## src/rtl/iram_bit.sv

```systemverilog
// iram_bit: 8051 internal data RAM with byte access, bit-addressable window and post-reset clear.
// Latency: reads return data_out/bit_out with rd_valid one cycle after acceptance; bit writes cost one extra RMW cycle.
// Backpressure: ready=0 during clear and RMW; requests presented while ready=0 are dropped, not queued.
//
// Ports:
//   clk, rst_n          clock, asynchronous active-low reset
//   ram_en              request enable; accepted when ram_en & ready & (read_en | write_en)
//   read_en, write_en   request includes a read / a write
//   bit_mode            1: addr is a bit address into the bit-addressable region
//   addr                word or bit address
//   data_in, bit_in     write data for word / bit writes
//   data_out, bit_out   registered read word / bit, held until the next read completes
//   rd_valid            one-cycle pulse when data_out/bit_out are updated
//   ready               request can be accepted this cycle
//   addr_err            one-cycle pulse after an out-of-range request was accepted
module iram_bit #(
  parameter int DATA_W     = 8,
  parameter int ADDR_W     = 7,
  parameter int DEPTH      = 2**ADDR_W,
  parameter int BIT_BASE   = 'h20,
  parameter int BIT_WORDS  = 16,
  parameter int INIT_CLEAR = 1
) (
  input  logic              clk,
  input  logic              rst_n,
  input  logic              ram_en,
  input  logic              read_en,
  input  logic              write_en,
  input  logic              bit_mode,
  input  logic [ADDR_W-1:0] addr,
  input  logic [DATA_W-1:0] data_in,
  input  logic              bit_in,
  output logic [DATA_W-1:0] data_out,
  output logic              bit_out,
  output logic              rd_valid,
  output logic              ready,
  output logic              addr_err
);

  localparam int BI_W  = $clog2(DATA_W);
  localparam int IDX_W = (DEPTH > 1) ? $clog2(DEPTH) : 1;
  localparam logic [IDX_W-1:0] LAST_WORD = IDX_W'(DEPTH - 1);

  typedef enum logic [1:0] {
    S_INIT = 2'd0,
    S_IDLE = 2'd1,
    S_RMW  = 2'd2
  } state_t;

  state_t            state;
  logic [DATA_W-1:0] mem [DEPTH];

  logic [IDX_W-1:0]  clr_cnt;
  logic [IDX_W-1:0]  rmw_word;
  logic [BI_W-1:0]   rmw_bit;
  logic              rmw_val;

  // Address decode. Bit-region arithmetic is done in 32 bits so that a large
  // bit address can never wrap back onto a valid word.
  logic [31:0]       bit_word_idx;
  logic [31:0]       bit_word;
  logic [ADDR_W-1:0] word_sel;
  logic [IDX_W-1:0]  mem_idx;
  logic [BI_W-1:0]   bit_sel;
  logic              in_range;
  logic              accept;
  logic [DATA_W-1:0] rd_word;
  logic [DATA_W-1:0] rmw_data;

  logic              mem_we;
  logic [IDX_W-1:0]  mem_wa;
  logic [DATA_W-1:0] mem_wd;

  always_comb begin
    bit_word_idx = 32'(addr) >> BI_W;
    bit_word     = 32'(BIT_BASE) + bit_word_idx;
    word_sel     = bit_mode ? bit_word[ADDR_W-1:0] : addr;
    mem_idx      = word_sel[IDX_W-1:0];
    bit_sel      = addr[BI_W-1:0];
    if (bit_mode) begin
      in_range = (bit_word_idx < 32'(BIT_WORDS)) && (bit_word < 32'(DEPTH));
    end else begin
      in_range = (32'(addr) < 32'(DEPTH));
    end
  end

  assign ready   = rst_n && (state == S_IDLE);
  assign accept  = ram_en && ready && (read_en || write_en);
  assign rd_word = mem[mem_idx];

  // Read-modify-write merge: the array cannot change during RMW (ready=0),
  // so re-reading the word here sees exactly what was there at acceptance.
  always_comb begin
    rmw_data          = mem[rmw_word];
    rmw_data[rmw_bit] = rmw_val;
  end

  // Single write port shared by clear, word write and RMW write-back.
  always_comb begin
    mem_we = 1'b0;
    mem_wa = mem_idx;
    mem_wd = data_in;
    case (state)
      S_INIT: begin
        mem_we = rst_n;
        mem_wa = clr_cnt;
        mem_wd = '0;
      end
      S_IDLE: begin
        mem_we = accept && write_en && !bit_mode && in_range;
      end
      S_RMW: begin
        mem_we = rst_n;
        mem_wa = rmw_word;
        mem_wd = rmw_data;
      end
      default: begin
        mem_we = 1'b0;
      end
    endcase
  end

  always_ff @(posedge clk) begin
    if (mem_we) begin
      mem[mem_wa] <= mem_wd;
    end
  end

  always_ff @(posedge clk or negedge rst_n) begin
    if (!rst_n) begin
      if (INIT_CLEAR != 0) begin
        state <= S_INIT;
      end else begin
        state <= S_IDLE;
      end
      clr_cnt  <= '0;
      rmw_word <= '0;
      rmw_bit  <= '0;
      rmw_val  <= 1'b0;
      data_out <= '0;
      bit_out  <= 1'b0;
      rd_valid <= 1'b0;
      addr_err <= 1'b0;
    end else begin
      rd_valid <= 1'b0;
      addr_err <= 1'b0;
      case (state)
        S_INIT: begin
          // Counter parks on the last word; the state change ends the clear.
          if (clr_cnt == LAST_WORD) begin
            state <= S_IDLE;
          end else begin
            clr_cnt <= clr_cnt + 1'b1;
          end
        end
        S_IDLE: begin
          if (accept) begin
            if (!in_range) begin
              addr_err <= 1'b1;
              if (read_en) begin
                rd_valid <= 1'b1;
                data_out <= '0;
                bit_out  <= 1'b0;
              end
            end else if (bit_mode) begin
              // Read returns the pre-modify value (JBC read-then-clear).
              if (read_en) begin
                rd_valid <= 1'b1;
                data_out <= rd_word;
                bit_out  <= rd_word[bit_sel];
              end
              if (write_en) begin
                rmw_word <= mem_idx;
                rmw_bit  <= bit_sel;
                rmw_val  <= bit_in;
                state    <= S_RMW;
              end
            end else if (read_en) begin
              // Same-request write and read: write-first.
              rd_valid <= 1'b1;
              data_out <= write_en ? data_in : rd_word;
            end
          end
        end
        S_RMW: begin
          state <= S_IDLE;
        end
        default: begin
          state <= S_IDLE;
        end
      endcase
    end
  end

endmodule

```

## config.mk

```make
export PLATFORM = ihp-sg13g2
export DESIGN_NAME = iram_bit
export DESIGN_NICKNAME = d
export VERILOG_FILES = /design/src/rtl/iram_bit.sv
export SDC_FILE = /design/constraint.sdc
export NUM_CORES = 2
export LEC_CHECK = 0
export BUFFER_PORTS_ARGS = -buffer_cell sg13g2_buf_2
export CAP_MARGIN = 30
export CORE_MARGIN = 24
export CORE_UTILIZATION = 63
export CTS_CLUSTER_DIAMETER = 120
export CTS_CLUSTER_SIZE = 4
export DETAILED_ROUTE_END_ITERATION = 10
export GPL_TIMING_DRIVEN = 1
export PLACE_DENSITY = 0.82
export SLEW_MARGIN = 5
export SYNTH_ARGS = -nofsm -noshare
export SYNTH_HDL_FRONTEND = slang
export SYNTH_SLANG_ARGS = --single-unit
```

## constraint.sdc

```tcl
create_clock -name clk -period 2.95 [get_ports clk]
set_clock_uncertainty 0.15 [all_clocks]
set_input_delay 0.4425 -clock clk [delete_from_list [all_inputs] [get_ports clk]]
set_output_delay 0.4425 -clock clk [all_outputs]
set_load 0.01 [all_outputs]
```

==> metrics <==
Mapped Cells 5824; max-cap violation count 0; vias per cell 7.90; final hold slack 0.157 ns; Final setup viols 22; Residual DRC 0; post-synthesis sequential area ratio 45.3%; main combinational cell family by area after synthesis multiplexers; register-to-register setup slack -0.08 ns; post-synthesis compound-gate area fraction 11.7%; #FFs+latches synth 1054; Area growth syn-to-layout 19.4%; drt pass-1 iters 6; mapped cell area 0.114 sq mm; crit end category register; remaining global-route overflow 0; FMAX 0.330 GHz; status complete, but fails checks; IO Pins 34; largest cells by area after synthesis dfrbpq_1 45%, mux4_1 15%, a21oi_1 9.0%; mux share of post-synthesis cell area 19.0%; Peak VDD IR 11.0 mV; vias in the first global route 55716; failing checks fanout limit, setup timing; First DRT Iteration DRCs 7992; first-pass GRT wire length 500000 um; RSZ-0062 raised after global routing yes; Final nets 7565; yosys warns 1; CTS H-tree lvls 6; CTS Root Cell buf_16; worst hold start data_out[0]$_DFFE_PN0P_; CTS tree built; clock latency on the worst-skew pair 0.45 ns; Tap Count 0; Ant. Diodes 0; share of cells above drive strength 1 10.6%; WS Path Type reg2reg; Pins Over Slew Limit 0; register area 0.0516 sq mm; Place WS -0.274 ns; Hold Path End data_out[0]$_DFFE_PN0P_; Core Region 0.178 sq mm; Longest Clk Path Bufs 4; routed len/inst 47.2 um; type of element launching the critical path register; final period demand of the worst path 3.03 ns; initial antenna violation count 0; post-synth cell types 39; Setup TNS -0.577 ns; Slew @ Worst Pin 0.757 ns; Final Hold Fails 0; Die H 473 um; hold path depth 2; R2R Path Start rmw_word[2]$_DFFE_PN0P_; Overall Global Routing Usage 19.9%; Die ar. 0.224 sq mm; largest area contributor in the netlist dfrbpq_1; Site Rows 111; Tcrit/Tclk final 103%; starting density of the core 63.9%; WP data required 3.08 ns; syn_area_per_cell 19.6 sq um; Reg2Reg Depth 15; DIE WIDTH 473 um; Routed Antenna Nets 0; pin count of the biggest net entering global routing 17; final total power 69.7 mW; Relative slew margins 69.8%; gp weighted congestion 0.686; Simple-Gate Fraction of Synth Area 12.8%; Hold WC Path Type reg2reg; reg-to-reg endpoint mem[43][1]$_DFFE_PP_; Synth top area share 45.3%; Cell Pwr Density 512 mW/mm^2; # port buffers 32; CTS sink cnt 1054; crit path DAT 3.16 ns; PnR worst setup slack -0.0812 ns; worst-path maximum fanout 8; cell leakage power 3950 nW; Clk pin slew, worst setup/hold paths 0.02 ns; multi-input logic area 0.0496 sq mm; half-perimeter wire length after placement 233000 um; CTS Buf Count 345; Via Count 59786; routed wire length 357000 um; pins over their fanout limit 1; fillers 6018; XOR/XNOR share of the synthesized area 0.0764%
final cells by class:
class                           instances  share of cell area [%]
Clock buffer                          369                    12.3
Clock inverter                          2                 0.00800
Inverter                               50                   0.204
Multi-Input combinational cell       4011                    36.4
Sequential cell                      1054                    37.9
Tie cell                             1025                    5.47
Timing Repair Buffer                 1056                    7.65
per-stage QoR:
stage | util (%) | cell area, sq um | instances
4_1_cts | 76.3 | 136000 | 7567
3_3_place_gp | 66.9 | 119000 | 7190
6_report | 76.3 | 136000 | 7567
3_5_place_dp | 66.9 | 119000 | 7194
5_1_grt | 76.3 | 136000 | 7567
2_1_floorplan | - | 121000 | 6847
logic make-up after synthesis:
family | after synthesis
simple gates | 1880
compound gates | 1412
flops | 1054
buf+inv | 757
mux | 713
xor+xnor | 6
other cells | 2
Yosys cell counts, drive strengths merged:
cell type / instances
nand3b: 11
nand2b: 79
tielo: 1
and2: 26
or4: 6
nand4: 13
a221oi: 45
a21o: 13
mux2: 279
a22oi: 96
xnor2: 4
xor2: 2
mux4: 434
a21oi: 1132
or3: 5
nor2b: 44
nand2: 134
buf: 707
and4: 4
o21ai: 126
nand3: 49
and3: 8
or2: 14
nor3: 51
nor2: 1391
dfrbpq: 1054
nor4: 45
tiehi: 1
inv: 50
sequential cells by signal (all words and copies together), names as in the netlist:
| register | flops |
|---|---|
| mem | 1024 |
| data_out | 8 |
| clr_cnt | 7 |
| rmw_word | 7 |
| rmw_bit | 3 |
| state | 2 |
| bit_out | 1 |
| rd_valid | 1 |
| rmw_val | 1 |
worst max-delay path, stage by stage (launching register included):
cell	delay (ns)
dfrbpq_1	0.22
buf_8	0.13
buf_4	0.14
buf_2	0.17
mux4_1	0.27
mux4_1	0.25
mux4_1	0.29
nor2b_1	0.12
a21oi_1	0.12
a21oi_1	0.12
a22oi_1	0.14
buf_4	0.20
buf_8	0.13
buf_8	0.08
buf_1	0.19
a21oi_1	0.15
power by group:
group / switching, mW / internal (mW) / total (mW)
clock: 6.85 / 18.1 / 25.0
sequential: 2.56 / 24.7 / 27.2
combinational: 8.55 / 8.90 / 17.4
layer usage:
layer	GRT usage [%]	wire (um)	part of all wire, %
Metal4	7.87	65800	18
Metal2	45.1	145000	41
Metal5	1.32	10700	3.0
Metal3	27.7	136000	38
layout by cell type, fill, tap and decap left out, types with 5 or more instances in the layout:
master	n
nor4_1	45
o21ai_1	126
buf_16	370
mux4_1	434
or2_1	14
nor2b_1	41
nand4_1	13
or3_1	5
tiehi	1024
a22oi_1	96
and2_1	26
and3_1	8
nor2_2	8
a21o_1	13
buf_8	109
nand3_1	49
buf_4	68
a221oi_1	45
nand3b_1	11
a21oi_1	1131
buf_2	236
nand2_1	133
dfrbpq_1	1053
nor3_1	51
inv_1	49
or4_1	6
buf_1	641
mux2_1	279
nor2_1	1383
nand2b_1	78
how the worst max path moves through the flow:
stage / start / endpoint / slack, ns / cells past startpoint
final: rmw_word[2]$_DFFE_PN0P_ / mem[43][1]$_DFFE_PP_ / -0.08 / 15
after global routing: rmw_word[2]$_DFFE_PN0P_ / mem[43][1]$_DFFE_PP_ / -0.08 / 17
after CTS: rmw_word[2]$_DFFE_PN0P_ / mem[5][4]$_DFFE_PP_ / 0.007 / 14
after detailed placement: bit_mode / data_out[4]$_DFFE_PN0P_ / -0.27 / 15
after global placement: bit_mode / bit_out$_DFFE_PN0P_ / -0.26 / 14
after floorplan: bit_mode / data_out[3]$_DFFE_PN0P_ / 0.77 / 13
what timing repair did:
action	4_1_cts	5_1_grt
endpoints found under the hold margin	1	0
setup endpoints to repair	32	99
hold buffers	1	0
gates resized for setup	7	13
gates cloned	0	0
setup buffers	1	0
Power figures use the tool's default switching activity.
